[config.mk]
export PLATFORM = ihp-sg13g2
export DESIGN_NAME = id_ex_stage
export DESIGN_NICKNAME = d
export VERILOG_FILES = /design/src/rtl/pipe_pkg.sv /design/src/rtl/id_fwd_mux.sv /design/src/rtl/id_ex_stage.sv
export SDC_FILE = /design/constraint.sdc
export NUM_CORES = 1
export LEC_CHECK = 0
export ABC_AREA = 1
export BUFFER_PORTS_ARGS = -buffer_cell sg13g2_buf_4
export CELL_PAD_IN_SITES_DETAIL_PLACEMENT = 1
export CELL_PAD_IN_SITES_GLOBAL_PLACEMENT = 1
export CORE_MARGIN = 25
export CORE_UTILIZATION = 35
export DETAILED_ROUTE_END_ITERATION = 12
export GPL_TIMING_DRIVEN = 1
export PLACE_DENSITY = 0.89
export SLEW_MARGIN = 5
export SYNTH_ARGS = -nofsm -noshare
export SYNTH_HDL_FRONTEND = slang
export SYNTH_SLANG_ARGS = --single-unit
[constraint.sdc]
create_clock -name clk -period 1.6 [get_ports clk]
set_input_delay 0.32 -clock clk [delete_from_list [all_inputs] [get_ports clk]]
set_output_delay 0.32 -clock clk [all_outputs]
set_load 0.05 [all_outputs]
[src/rtl/pipe_pkg.sv]
// Shared definitions for the 8-bit IF/ID/EX/WB pipeline: opcodes, instruction
// field positions, datapath defaults and the imm6 sign-extension helper.
package pipe_pkg;

  localparam int DEF_DW = 8;
  localparam int DEF_AW = 3;
  localparam int DEF_IW = 16;

  localparam logic [3:0] OP_NOP  = 4'd0;
  localparam logic [3:0] OP_ADD  = 4'd1;
  localparam logic [3:0] OP_SUB  = 4'd2;
  localparam logic [3:0] OP_AND  = 4'd3;
  localparam logic [3:0] OP_OR   = 4'd4;
  localparam logic [3:0] OP_ADDI = 4'd5;
  localparam logic [3:0] OP_LD   = 4'd6;

  localparam int OP_LSB  = 12;
  localparam int RD_LSB  = 9;
  localparam int RS1_LSB = 6;
  localparam int RS2_LSB = 3;
  localparam int IMM_LSB = 0;

  function automatic logic [DEF_DW-1:0] sext6(input logic [5:0] imm);
    return {{(DEF_DW-6){imm[5]}}, imm};
  endfunction

endpackage

[src/rtl/id_fwd_mux.sv]
// Per-operand source selection and hazard detection for the ID stage.
// With ID_FWD_EN defined, EX/WB results are forwarded; otherwise any RAW match stalls.
module id_fwd_mux
  import pipe_pkg::*;
#(
  parameter int DW = DEF_DW,
  parameter int AW = DEF_AW
) (
  input  logic [AW-1:0] src,
  input  logic          used,
  input  logic [DW-1:0] rdata,
  input  logic          ex_valid,
  input  logic          ex_we,
  input  logic          ex_is_load,
  input  logic [AW-1:0] ex_rd,
  input  logic [DW-1:0] ex_res,
  input  logic          wb_we,
  input  logic [AW-1:0] wb_wa,
  input  logic [DW-1:0] wb_wd,
  output logic [DW-1:0] opnd,
  output logic          hazard
);

  logic live, ex_match, wb_match;

  // r0 is hardwired, so it never participates in a dependency
  assign live     = used && (src != '0);
  assign ex_match = live && ex_valid && ex_we && (ex_rd == src);
  assign wb_match = live && wb_we && (wb_wa == src);

`ifdef ID_FWD_EN
  always_comb begin
    opnd   = rdata;
    hazard = 1'b0;
    if (ex_match && !ex_is_load) opnd = ex_res;
    else if (wb_match)           opnd = wb_wd;
    // load data only exists at WB, so a load in EX must be waited out
    if (ex_match && ex_is_load)  hazard = 1'b1;
  end
`else
  logic unused_nofwd;
  assign unused_nofwd = ^{ex_is_load, ex_res, wb_wd};

  always_comb begin
    opnd   = rdata;
    hazard = ex_match || wb_match;
  end
`endif

endmodule

[src/rtl/id_ex_stage.sv]
// Decode/operand-fetch stage owning the ID/EX register; handles stalls, bubbles and flush.
// Optional operand forwarding is enabled by defining ID_FWD_EN.
module id_ex_stage
  import pipe_pkg::*;
#(
  parameter int DW = DEF_DW,
  parameter int AW = DEF_AW,
  parameter int IW = DEF_IW
) (
  input  logic          clk,
  input  logic          rst,
  input  logic          id_valid,
  input  logic [IW-1:0] id_instr,
  input  logic          flush,
  output logic [AW-1:0] ra1,
  output logic [AW-1:0] ra2,
  input  logic [DW-1:0] rd1,
  input  logic [DW-1:0] rd2,
  input  logic [DW-1:0] ex_alu_res,
  input  logic          wb_we,
  input  logic [AW-1:0] wb_wa,
  input  logic [DW-1:0] wb_wd,
  output logic          stall_if,
  output logic          ex_valid,
  output logic [3:0]    ex_op,
  output logic [AW-1:0] ex_rd,
  output logic          ex_we,
  output logic          ex_is_load,
  output logic [DW-1:0] ex_a,
  output logic [DW-1:0] ex_b
);

  typedef struct packed {
    logic          valid;
    logic [3:0]    op;
    logic [AW-1:0] rd;
    logic          we;
    logic          is_load;
    logic [DW-1:0] a;
    logic [DW-1:0] b;
  } idex_t;

  idex_t idex_d, idex_q;

  logic [3:0]    op;
  logic [AW-1:0] rd, rs1, rs2;
  logic [5:0]    imm6;
  logic          r_type, i_type, use1, use2, haz1, haz2, bubble;
  logic [DW-1:0] opnd1, opnd2;

  assign op   = id_instr[OP_LSB +: 4];
  assign rd   = id_instr[RD_LSB +: AW];
  assign rs1  = id_instr[RS1_LSB +: AW];
  assign rs2  = id_instr[RS2_LSB +: AW];
  assign imm6 = id_instr[IMM_LSB +: 6];

  assign r_type = (op >= OP_ADD) && (op <= OP_OR);
  assign i_type = (op == OP_ADDI) || (op == OP_LD);
  assign use1   = r_type || i_type;
  assign use2   = r_type;

  assign ra1 = rs1;
  assign ra2 = rs2;

  id_fwd_mux #(.DW(DW), .AW(AW)) u_fwd_a (
    .src(rs1), .used(use1), .rdata(rd1),
    .ex_valid(idex_q.valid), .ex_we(idex_q.we), .ex_is_load(idex_q.is_load),
    .ex_rd(idex_q.rd), .ex_res(ex_alu_res),
    .wb_we(wb_we), .wb_wa(wb_wa), .wb_wd(wb_wd),
    .opnd(opnd1), .hazard(haz1)
  );

  id_fwd_mux #(.DW(DW), .AW(AW)) u_fwd_b (
    .src(rs2), .used(use2), .rdata(rd2),
    .ex_valid(idex_q.valid), .ex_we(idex_q.we), .ex_is_load(idex_q.is_load),
    .ex_rd(idex_q.rd), .ex_res(ex_alu_res),
    .wb_we(wb_we), .wb_wa(wb_wa), .wb_wd(wb_wd),
    .opnd(opnd2), .hazard(haz2)
  );

  // a squashed or absent instruction must never hold the front end
  assign stall_if = !rst && id_valid && !flush && (haz1 || haz2);
  assign bubble   = !id_valid || flush || stall_if;

  always_comb begin
    idex_d = '0;
    if (!bubble) begin
      idex_d.valid   = 1'b1;
      idex_d.op      = op;
      idex_d.rd      = rd;
      idex_d.we      = use1 && (rd != '0);
      idex_d.is_load = (op == OP_LD);
      idex_d.a       = use1 ? opnd1 : '0;
      if (i_type)      idex_d.b = DW'($signed(sext6(imm6)));
      else if (use2)   idex_d.b = opnd2;
    end
  end

  always_ff @(posedge clk) begin
    if (rst) idex_q <= '0;
    else     idex_q <= idex_d;
  end

  assign ex_valid   = idex_q.valid;
  assign ex_op      = idex_q.op;
  assign ex_rd      = idex_q.rd;
  assign ex_we      = idex_q.we;
  assign ex_is_load = idex_q.is_load;
  assign ex_a       = idex_q.a;
  assign ex_b       = idex_q.b;

endmodule
Yosys cells after proc, flatten, opt, wreduce, memory -nomap -nowiden
Cells that the tools add are included.
W data, S select, Z words.
Storage, ports and cells
  input port bits: 56
  word-level logic and storage cells: 52
  register bits after elaboration: 26
  output and inout port bits: 33
Operators by class
  muxes and demuxes: 4
  equal/unequal tests: 6
  reductions and logical operators: 32
  bitwise gates (word level): 1
  order comparisons: 2
Operators by type and width (number)
  $mux W26: 1
  $mux W8: 3
  $logic_and A1 B1 Y1: 17
  $eq A3 B3 Y1: 4
  $reduce_bool A3 Y1: 3
  $eq A4 B3 Y1 const B: 2
  $logic_or A1 B1 Y1: 7
  $ge A4 B1 Y1 const B: 1
  $le A4 B3 Y1 const B: 1
  $logic_not A1 Y1: 3
  $reduce_or A3 Y1: 1
  $reduce_or A2 Y1: 1
  $not A1 Y1: 1

Logic depth before layout (Yosys ltp)
Gate-level depths: netlist of run 1.
  depth in word-level cells: 12
  mapped depth: 11
  mapped depth without buffers: 9

By module
From an unflattened synthesis of run 1, not the netlist that was laid out.
Second synthesis, totals
  cell total of the unflattened synthesis: 154
  area, all modules: 2396.8 µm²
By module, submodules not included
  id_ex_stage: cells an instance 104, times used 1, seq. area each 1273.7 µm², area each 1932.3 µm²
  id_fwd_mux: cells an instance 25, times used 2, seq. area each 0.0 µm², area each 232.2 µm²

Worst setup path after synthesis of run 1
Ideal clock, no wire load.
  path kind: register to output
  from: register idex_q (netlist bit ex_rd[1])
  to: output port stall_if
  data required time: 1.280 ns
  arrival time: 1.032 ns
  path buffers: 0
  cell stages (with the launch flop): 7
  setup slack: 0.248 ns
  path through: dfrbpq_1 > xor2_1 > nor2_1 > nand2_1 > nand2_1 > nand3_1 > a21oi_1
On the way
  longest elaborated chain between the ends: 5
  elaborated cells on any way between the ends: 8
  those cells by class: eq/ne (2); reduce/logical (6)
RTL lines
  from (decl): line id_ex_stage.sv:43  | idex_t idex_d, idex_q;
  from (signal assigned): line id_ex_stage.sv:101  | else idex_q <= idex_d;
  $eq A3 B3 Y1: line id_fwd_mux.sv:28  | assign ex_match = live && ex_valid && ex_we && (ex_rd == src);
  $logic_and A1 B1 Y1: line id_fwd_mux.sv:28
  $logic_or A1 B1 Y1: line id_fwd_mux.sv:46  | hazard = ex_match || wb_match;
  $logic_or A1 B1 Y1 *: line id_ex_stage.sv:82  | assign stall_if = !rst && id_valid && !flush && (haz1 || haz2);
  $logic_and A1 B1 Y1 *: line id_ex_stage.sv:82
  to (decl): line id_ex_stage.sv:23  | output logic stall_if,
Every way passes the cells marked *; elsewhere a longest branch is shown, timed or not.

Worst setup path after layout of run 1
  from: register idex_q (netlist bit ex_rd[2])
  to: output port stall_if
The elaborated chain is that of the path after synthesis.

==> results.cfg, run 1 <==
[power_and_ir_drop]
power.switching_mw = 0.240
vdd_ir_drop_max_v = 0.00280
power_mw = 1.34
switching_share_pct = 17.9
leakage_nw = 160
power_density_mw_per_mm2 = 382
p_int_mw = 1.10
power_frac_clock_pct = 19.3
p_comb_share_pct = 14.0
pwr-share-seq_pct = 66.7

[global_routing]
first_global_vias = 1187
antenna_found_initial = 0
grt-ovfl-total = 0
grt_use_total_pct = 4.87
grt_pass1_wl_mm = 8.97
grt_start_max_net_pins = 9

[timing]
rsz0062_at_grt = false
worstMarginPinSlew_ns = 0.227
fmax_ghz = 0.723
tns_ns = 0
slew_viol_final = 0
finalSetupViolCount = 0
hold_viol_final = 0
relSlewSlack_pct = 91.0
drv_fanout = 0
fin_worst_skew_ns = 0.00226
min_period_ns = 1.38
period_share_pct = 86.5
hold_slack_ns = 0.270

[clock_network]
root_buffer = buf_4
clk_pin_slew_worst_paths_ns = 0.05
cts_buffer_depth = 2
cts_buffers = 5
cts_resized = 0
cts.sinks = 26
cts_tree = built
cts-hold-fix-buffers = 0
cts_max_level = 2
clock_latency_ns = 0.19
cts_setup_buffers = 0

[route]
drt-wirelength-per-cell_um = 26.2
route.vias.total = 1050
drt-metal2-wl_mm = 3.95
dr_wl_metal3_mm = 2.04
wl_mm = 6.01
drt_drc_violations_left = 0
routed-wl-metal4_um = 16
viasPerCell = 4.59
drt-pass1-iter-count = 4
drtIter0Drc = 46
ant_nets = 0

[placed_design]
place_congestion = 0.515
hpwlAfterDp_mm = 5.23
port-buffer-count = 72
place_area_mm2 = 0.00343

[yosys]
synthTopCellsByCount = dfrbpq_1 (26), nor2_1 (14), nand2_1 (12)
synth_area_leader_cell = dfrbpq_1
synth_seq_cells = 26
synth-simple-area-share_pct = 23.5
synth_compound_gate_area_share_pct = 5.00
post-synth-top-count-cell = dfrbpq_1
synth_xor_area_share_pct = 7.00
avgSynthCellArea_um2 = 17.6
muxShareOfSynthArea_pct = 0
synthCells = 130
synth_warnings = 1
synth_ff_type = dfrbpq_1
synth_comb_area_leader = simple AND/OR/NAND/NOR gates
yosys-top-cells-area = dfrbpq_1 (56%), xor2_1 (7.0%), nor2_2 (5.2%)
syn_area_mm2 = 0.00228
netlist.area_leader.share_pct = 55.8
ys_seq_area_share_pct = 55.8
synth_cell_types = 23

[worst_setup_path]
cp.required_ns = 1.28
path_delay_family = simple AND/OR/NAND/NOR gates
critPathMaxStageDelay_ns = 0.22
start_kind = flop
path_cells = xor2_1 -> nor2_1 -> nand2_1 -> nand2_1 -> nand3_1 -> a21oi_1 -> buf_4
crit_slowest_cell = dfrbpq_1
crit_type = reg -> out
r2r_start = ex_rd[2]
cpMostUsedCell = nand2_1
endpoint_kind = output pin
worst-path-max-fanout = 3
crit_start = ex_rd[2]
cp_num_buf_inv = 1
arrival_ns = 1.06

[floorplanning]
core_mm2 = 0.00606
die_y_um = 131
die_area_mm2 = 0.0171
io_pins = 89
rows = 20
taps = 0
initial_core_util_pct = 37.7
chipWidth_um = 131

[finish]
diodes = 0
num-nets-final = 285
fillCellCount = 429
syn2layout_area_growth_pct = 53.7
final_cell_area_mm2 = 0.00351
utilization_pct = 57.9
drive_above_1_share_pct = 41.5

[status]
status = finished, final reports clean

[job]
maxCapViolations = 0

[worst_hold_path]
hold_path.class = in -> reg
min_from = rd1[6]
[placed cells by master, fill, tap and decap left out, drive strengths merged]
cell type,n
nor2b,11
a21oi,2
tiehi,26
o21ai,1
or3,1
nand4,2
nor2,25
xor2,11
nand3,3
dfrbpq,26
a22oi,8
buf,81
nor3,3
nand2,15
inv,14
[layer usage]
layer | vias to the layer above | GRT usage (%) | share of wire, %
Metal1 | 597 | - | -
Metal2 | 450 | 14.0 | 66
Metal3 | 3 | 6.38 | 34
Metal4 | 0 | 0 | 0.27
Metal5 | - | 0 | 0
[logic make-up (layout without fill, tap and decap cells)]
logic type / after synthesis / after routing
DFF: 26 / 26
buffers and inverters: 21 / 95
and+or+nand+nor: 60 / 60
AOI/OAI and AO/OA: 11 / 11
xor gates and xnor gates: 11 / 11
other: 1 / 26
[final cells by class]
class | count | area (um2) | share of cell area (%)
Clock buffer | 5 | 72.6 | 2.07
Timing Repair Buffer | 76 | 1070 | 30.6
Inverter | 12 | 78.0 | 2.22
Multi-Input combinational cell | 82 | 811 | 23.1
Tie cell | 26 | 189 | 5.38
Clock inverter | 2 | 10.9 | 0.310
Sequential cell | 26 | 1270 | 36.3
[power by group through the flow]
stage / Clock [mW] / Combinational [mW] / Sequential, mW
2_1_floorplan: 0 / 0.0760 / 0.928
3_3_place_gp: 0 / 0.185 / 0.908
3_5_place_dp: 0 / 0.189 / 0.908
4_1_cts: 0.267 / 0.189 / 0.895
5_1_grt: 0.299 / 0.204 / 0.894
6_report: 0.259 / 0.188 / 0.896
[final timing paths]
check | depth (start not counted) | end | slack [ns]
setup / recovery | 7 | stall_if | 0.22
hold / removal | 2 | ex_a[6] | 0.27
setup reg to reg | 8 | ex_b[7] | 0.46
hold reg to reg | 7 | ex_rd[0] | 0.70
[registers in the layout (all words and copies together) (netlist names)]
signal      flops
ex_op           4
ex_a            8
ex_is_load      1
ex_rd           3
ex_valid        1
ex_b            8
ex_we           1
[through the flow]
step / std cells / setup WS, ns
floorplan: 155 / 0.248
global placement: 222 / 0.273
detailed placement: 222 / 0.234
CTS: 229 / 0.200
global route: 229 / 0.121
finish: 229 / 0.216
Power figures use the tool's default switching activity.
==> run 2, diff against run 1 <==
SYNTH_HIERARCHICAL = 1   (was default)
==> run 2 against run 1 <==
Core utilization down 1.8 points. Global-route usage about the same. Critical path depth up 4. Largest cell class unchanged. Clock power down 2%.
==> results.cfg, run 2 <==
[route]
ant_nets = 0
dr_wl_metal3_mm = 2.47
route.vias.total = 1132
drt-wirelength-per-cell_um = 25.1
drt_drc_violations_left = 0
drt-pass1-iter-count = 4
drtIter0Drc = 86
routed-wl-metal4_um = 27
viasPerCell = 4.56
wl_mm = 6.23
dr.max_layer_used = Metal4
drt-metal2-wl_mm = 3.73

[clock_network]
cts_buffer_depth = 2
cts_tree = built
cts.sinks = 26
clock_latency_ns = 0.19
root_buffer = buf_4
cts_buffers = 5
clk_pin_slew_worst_paths_ns = 0.05
cts_max_level = 2

[worst_setup_path]
r2r_start = ex_rd[1]
r2r_cells = 10
cp.required_ns = 1.28
start_kind = input pin
worst-path-max-fanout = 5
crit_type = in -> out
endpoint_kind = output pin
rrSetupSlack_ns = 0.40
arrival_ns = 1.22
regToRegEndpoint = ex_a[4]

[timing]
fmax_ghz = 0.651
tns_ns = 0
min_period_ns = 1.54
worstMarginPinSlew_ns = 0.294
finalSetupViolCount = 0
period_share_pct = 96.0
slew_viol_final = 0
hold_slack_ns = 0.274
relSlewSlack_pct = 88.3
drv_fanout = 0
hold_viol_final = 0
fin_worst_skew_ns = 0.00446

[power_and_ir_drop]
power_density_mw_per_mm2 = 370
vdd_ir_drop_max_v = 0.00420
leakage_nw = 179

[finish]
num-nets-final = 304
drive_above_1_share_pct = 36.7
fillCellCount = 455
final_common_cell = buf_4
diodes = 0
final_cell_mix = buf_4 (76), dfrbpq_1 (26), tiehi (26), nand3_1 (15), inv_1 (14)
syn2layout_area_growth_pct = 52.4

[global_routing]
grt_start_max_net_pins = 9
grt-ovfl-total = 0
antenna_found_initial = 0
grt_use_total_pct = 4.85
first_global_vias = 1260
grt_pass1_wl_mm = 9.23

[yosys]
synth_seq_cells = 26
avgSynthCellArea_um2 = 15.6
ys_seq_area_share_pct = 53.1
synth_cell_types = 19
syn_area_mm2 = 0.00240
synth_warnings = 5
synth_ff_type = dfrbpq_1
yosys-top-cells-area = dfrbpq_1 (53%), xnor2_1 (7.3%), buf_1 (6.7%)
synth_area_leader_cell = dfrbpq_1
synthTopCellsByCount = dfrbpq_1 (26), buf_1 (22), nand3_1 (15), nor3_1 (14)
synthCells = 154
netlist.area_leader.share_pct = 53.1
post-synth-top-count-cell = dfrbpq_1

[job]
maxCapViolations = 0

[status]
status = finished, final reports clean

[worst_hold_path]
min_from = rd1[0]
hold_path_end = ex_a[0]
hold_path_depth = 3
hold_path.class = in -> reg

[floorplanning]
die_y_um = 133
io_pins = 89
chipWidth_um = 133
die_area_mm2 = 0.0176
rows = 21
taps = 0
initial_core_util_pct = 36.8
core_mm2 = 0.00652

[placed_design]
port-buffer-count = 72
place_congestion = 0.536
hpwlAfterDp_mm = 5.38
run 2: changes by cell type in the layout (fill, tap and decap cells not counted), sizes merged, moves of 10 or more:
cell	change
nor3	+11
buf	+10
xnor2	+12
nand3	+12
nor2	-11
xor2	-11
run 2: worst max path at each step:
stage	slack (ns)	to	cells past startpoint	startpoint
after floorplan	0.04	stall_if	9	id_instr[14]
after global placement	0.03	stall_if	11	id_instr[13]
after detailed placement	0.03	stall_if	11	id_instr[13]
after CTS	0.02	stall_if	11	id_instr[13]
after global routing	-0.008	stall_if	11	id_instr[12]
final	0.06	stall_if	11	id_instr[13]
run 2: final cells by class:
cell class	count	area (um2)	share of cell area, %
Inverter	14	79.8	2.19
Tie cell	26	189	5.17
Timing Repair Buffer	86	1160	31.7
Clock buffer	5	72.6	1.99
Sequential cell	26	1270	34.9
Multi-Input combinational cell	89	867	23.7
Clock inverter	2	10.9	0.298
run 2: worst max-delay path: stages:
cell	delay, ns
buf_4	0.08
nor2_2	0.04
nor2_2	0.10
nand2_1	0.07
nor2b_2	0.09
inv_1	0.03
nor2b_1	0.09
nor2b_2	0.11
nor2_2	0.04
nor3_2	0.12
buf_8	0.12
run 2: metal layers:
layer | up-vias | global-route usage (%)
Metal2 | 470 | 13.0
Metal4 | 0 | 0
Metal1 | 652 | -
Metal5 | - | 0
Metal3 | 10 | 7.05
run 2: stage by stage:
stage | total power [mW] | setup WS, ns | instances | instance area, um2 | utilization (%)
after floorplan | 1.01 | 0.0356 | 179 | 2590 | -
after global placement | 1.10 | 0.0331 | 236 | 3520 | 54.0
after detailed placement | 1.11 | 0.0283 | 236 | 3520 | 54.0
after CTS | 1.36 | 0.0225 | 243 | 3600 | 55.2
after global routing | 1.41 | -0.00833 | 248 | 3650 | 56.1
final | 1.35 | 0.0643 | 248 | 3650 | 56.1
run 2: logic make-up (layout without fill, tap and decap cells):
family / count (synthesis) / after routing / synth area share (%)
buffers and inverters: 38 / 107 / 11.0
AOI/OAI and AO/OA: 10 / 10 / 4.01
other: 1 / 26 / 0.303
and+or+nand+nor: 67 / 67 / 24.3
xor gates and xnor gates: 12 / 12 / 7.27
DFF: 26 / 26 / 53.1
run 2: what timing repair did:
| item | 4_1_cts | 5_1_grt |
|---|---|---|
| endpoints found under the setup margin | 0 | 1 |
| resized for setup | 0 | 3 |
| hold buffers | 0 | 0 |
| setup buffers | 0 | 5 |
run 2: power breakdown:
part / total [mW] / internal (mW) / switching, mW
clock network: 0.255 / 0.119 / 0.136
registers: 0.896 / 0.892 / 0.00401
logic: 0.202 / 0.0974 / 0.104
==> run 3, diff against run 2 <==
RECOVER_POWER = 25   (was default)
==> run 3 against run 2 <==
Sequential cell count stayed put. Cell count stayed put. Combinational power is 2% lower. Clock skew stayed put. Die area stayed put. Count of clock-buffer cells in the layout stayed put. Largest cell class unchanged.
==> results.cfg, run 3 (synthesis results as in run 2) <==
[timing]
finalSetupViolCount = 0
hold_slack_ns = 0.274
relSlewSlack_pct = 88.3
drv_fanout = 0
slew_viol_final = 0
worstMarginPinSlew_ns = 0.294
min_period_ns = 1.54
hold_viol_final = 0
period_share_pct = 96.0
fin_worst_skew_ns = 0.00446
fmax_ghz = 0.651

[power_and_ir_drop]
power_density_mw_per_mm2 = 380
power_frac_clock_pct = 18.9
vdd_ir_drop_max_v = 0.00420
switching_share_pct = 18.1
p_comb_share_pct = 14.7
leakage_nw = 183
pwr-share-seq_pct = 66.4
p_int_mw = 1.10
power.switching_mw = 0.244
power_mw = 1.35

[finish]
multi_input_area_um2 = 867
syn2layout_area_growth_pct = 48.1
final_common_cell = buf_4
fillCellCount = 459
final_cells = 248
num-nets-final = 304
final_cell_area_mm2 = 0.00355
diodes = 0
seq_area_mm2 = 0.00127
drive_above_1_share_pct = 31.0
final_cell_mix = buf_4 (62), dfrbpq_1 (26), tiehi (26), buf_1 (26), nand3_1 (15)

[floorplanning]
die_area_mm2 = 0.0176
chipWidth_um = 133
die_y_um = 133
taps = 0
initial_core_util_pct = 36.8
rows = 21
core_mm2 = 0.00652
io_pins = 89

[global_routing]
grt_start_max_net_pins = 9
grt-ovfl-total = 0
grt_pass1_wl_mm = 9.23
grt_use_total_pct = 4.85
antenna_found_initial = 0
first_global_vias = 1260

[clock_network]
root_buffer = buf_4
cts_tree = built
clock_latency_ns = 0.19
cts_buffer_depth = 2
clk_pin_slew_worst_paths_ns = 0.05
cts_buffers = 5
cts.sinks = 26
cts_max_level = 2

[placed_design]
port-buffer-count = 72
hpwlAfterDp_mm = 5.38
place_congestion = 0.536
place_area_mm2 = 0.00352
dp.cells = 236

[worst_hold_path]
hold_path.class = in -> reg

[route]
drt_drc_violations_left = 0
routed-wl-metal4_um = 27
viasPerCell = 4.59
drt-wirelength-per-cell_um = 25.2
route.vias.total = 1138
ant_nets = 0
dr_wl_metal3_mm = 2.48
drtIter0Drc = 73
drt-pass1-iter-count = 4
wl_mm = 6.24
drt-metal2-wl_mm = 3.73

[job]
maxCapViolations = 0

[worst_setup_path]
crit_type = in -> out
arrival_ns = 1.22
endpoint_kind = output pin
start_kind = input pin
cp.required_ns = 1.28
worst-path-max-fanout = 5

[status]
status = finished, final reports clean
run 3: cell types whose count changed in the layout (fill, tap and decap cells not counted):
cell,change
buf_1,+14
buf_4,-14
run 3: repair_timing:
action / 4_1_cts / 5_1_grt
resized for setup: 0 / 3
hold buffers: 0 / 0
setup buffers: 0 / 5
setup endpoints to repair: 0 / 1
run 3: layout make-up:
class	instances	area share [%]
Clock buffer	5	2.04
Sequential cell	26	35.9
Multi-Input combinational cell	89	24.4
Clock inverter	2	0.307
Tie cell	26	5.31
Inverter	14	2.25
Timing Repair Buffer	86	29.8
run 3: path summary, 6_finish.rpt:
check | start | endpoint | slack (ns) | cells past startpoint
setup reg to reg | ex_rd[1] | ex_a[4] | 0.40 | 10
hold / removal | rd1[0] | ex_a[0] | 0.27 | 3
hold reg to reg | ex_rd[2] | ex_a[6] | 0.78 | 9
setup / recovery | id_instr[13] | stall_if | 0.06 | 11
run 3: power by group through the flow:
stage | clock, mW | sequential [mW] | combinational, mW
floorplan | 0 | 0.928 | 0.0827
global placement | 0 | 0.908 | 0.194
detailed placement | 0 | 0.908 | 0.198
CTS | 0.266 | 0.895 | 0.199
global route | 0.294 | 0.894 | 0.215
finish | 0.255 | 0.895 | 0.198
run 3: critical path, cell delays in order:
cell     delay [ns]
buf_4          0.08
nor2_2         0.04
nor2_2         0.10
nand2_1        0.07
nor2b_2        0.09
inv_1          0.03
nor2b_1        0.09
nor2b_2        0.11
nor2_2         0.04
nor3_2         0.12
buf_8          0.12
run 3: routing by layer:
metal	GRT usage, %	part of all wire (%)
Metal2	13.0	60
Metal3	7.05	40
Metal4	0	0.43
Metal5	0	0
run 3: per-stage QoR:
stage	TNS [ns]	worst slack, ns	utilization [%]
3_5_place_dp	0	0.0283	54.0
5_1_grt	-0.00833	-0.00833	54.5
6_report	0	0.0643	54.5
3_3_place_gp	0	0.0331	54.0
4_1_cts	0	0.0225	55.2
2_1_floorplan	0	0.0356	-
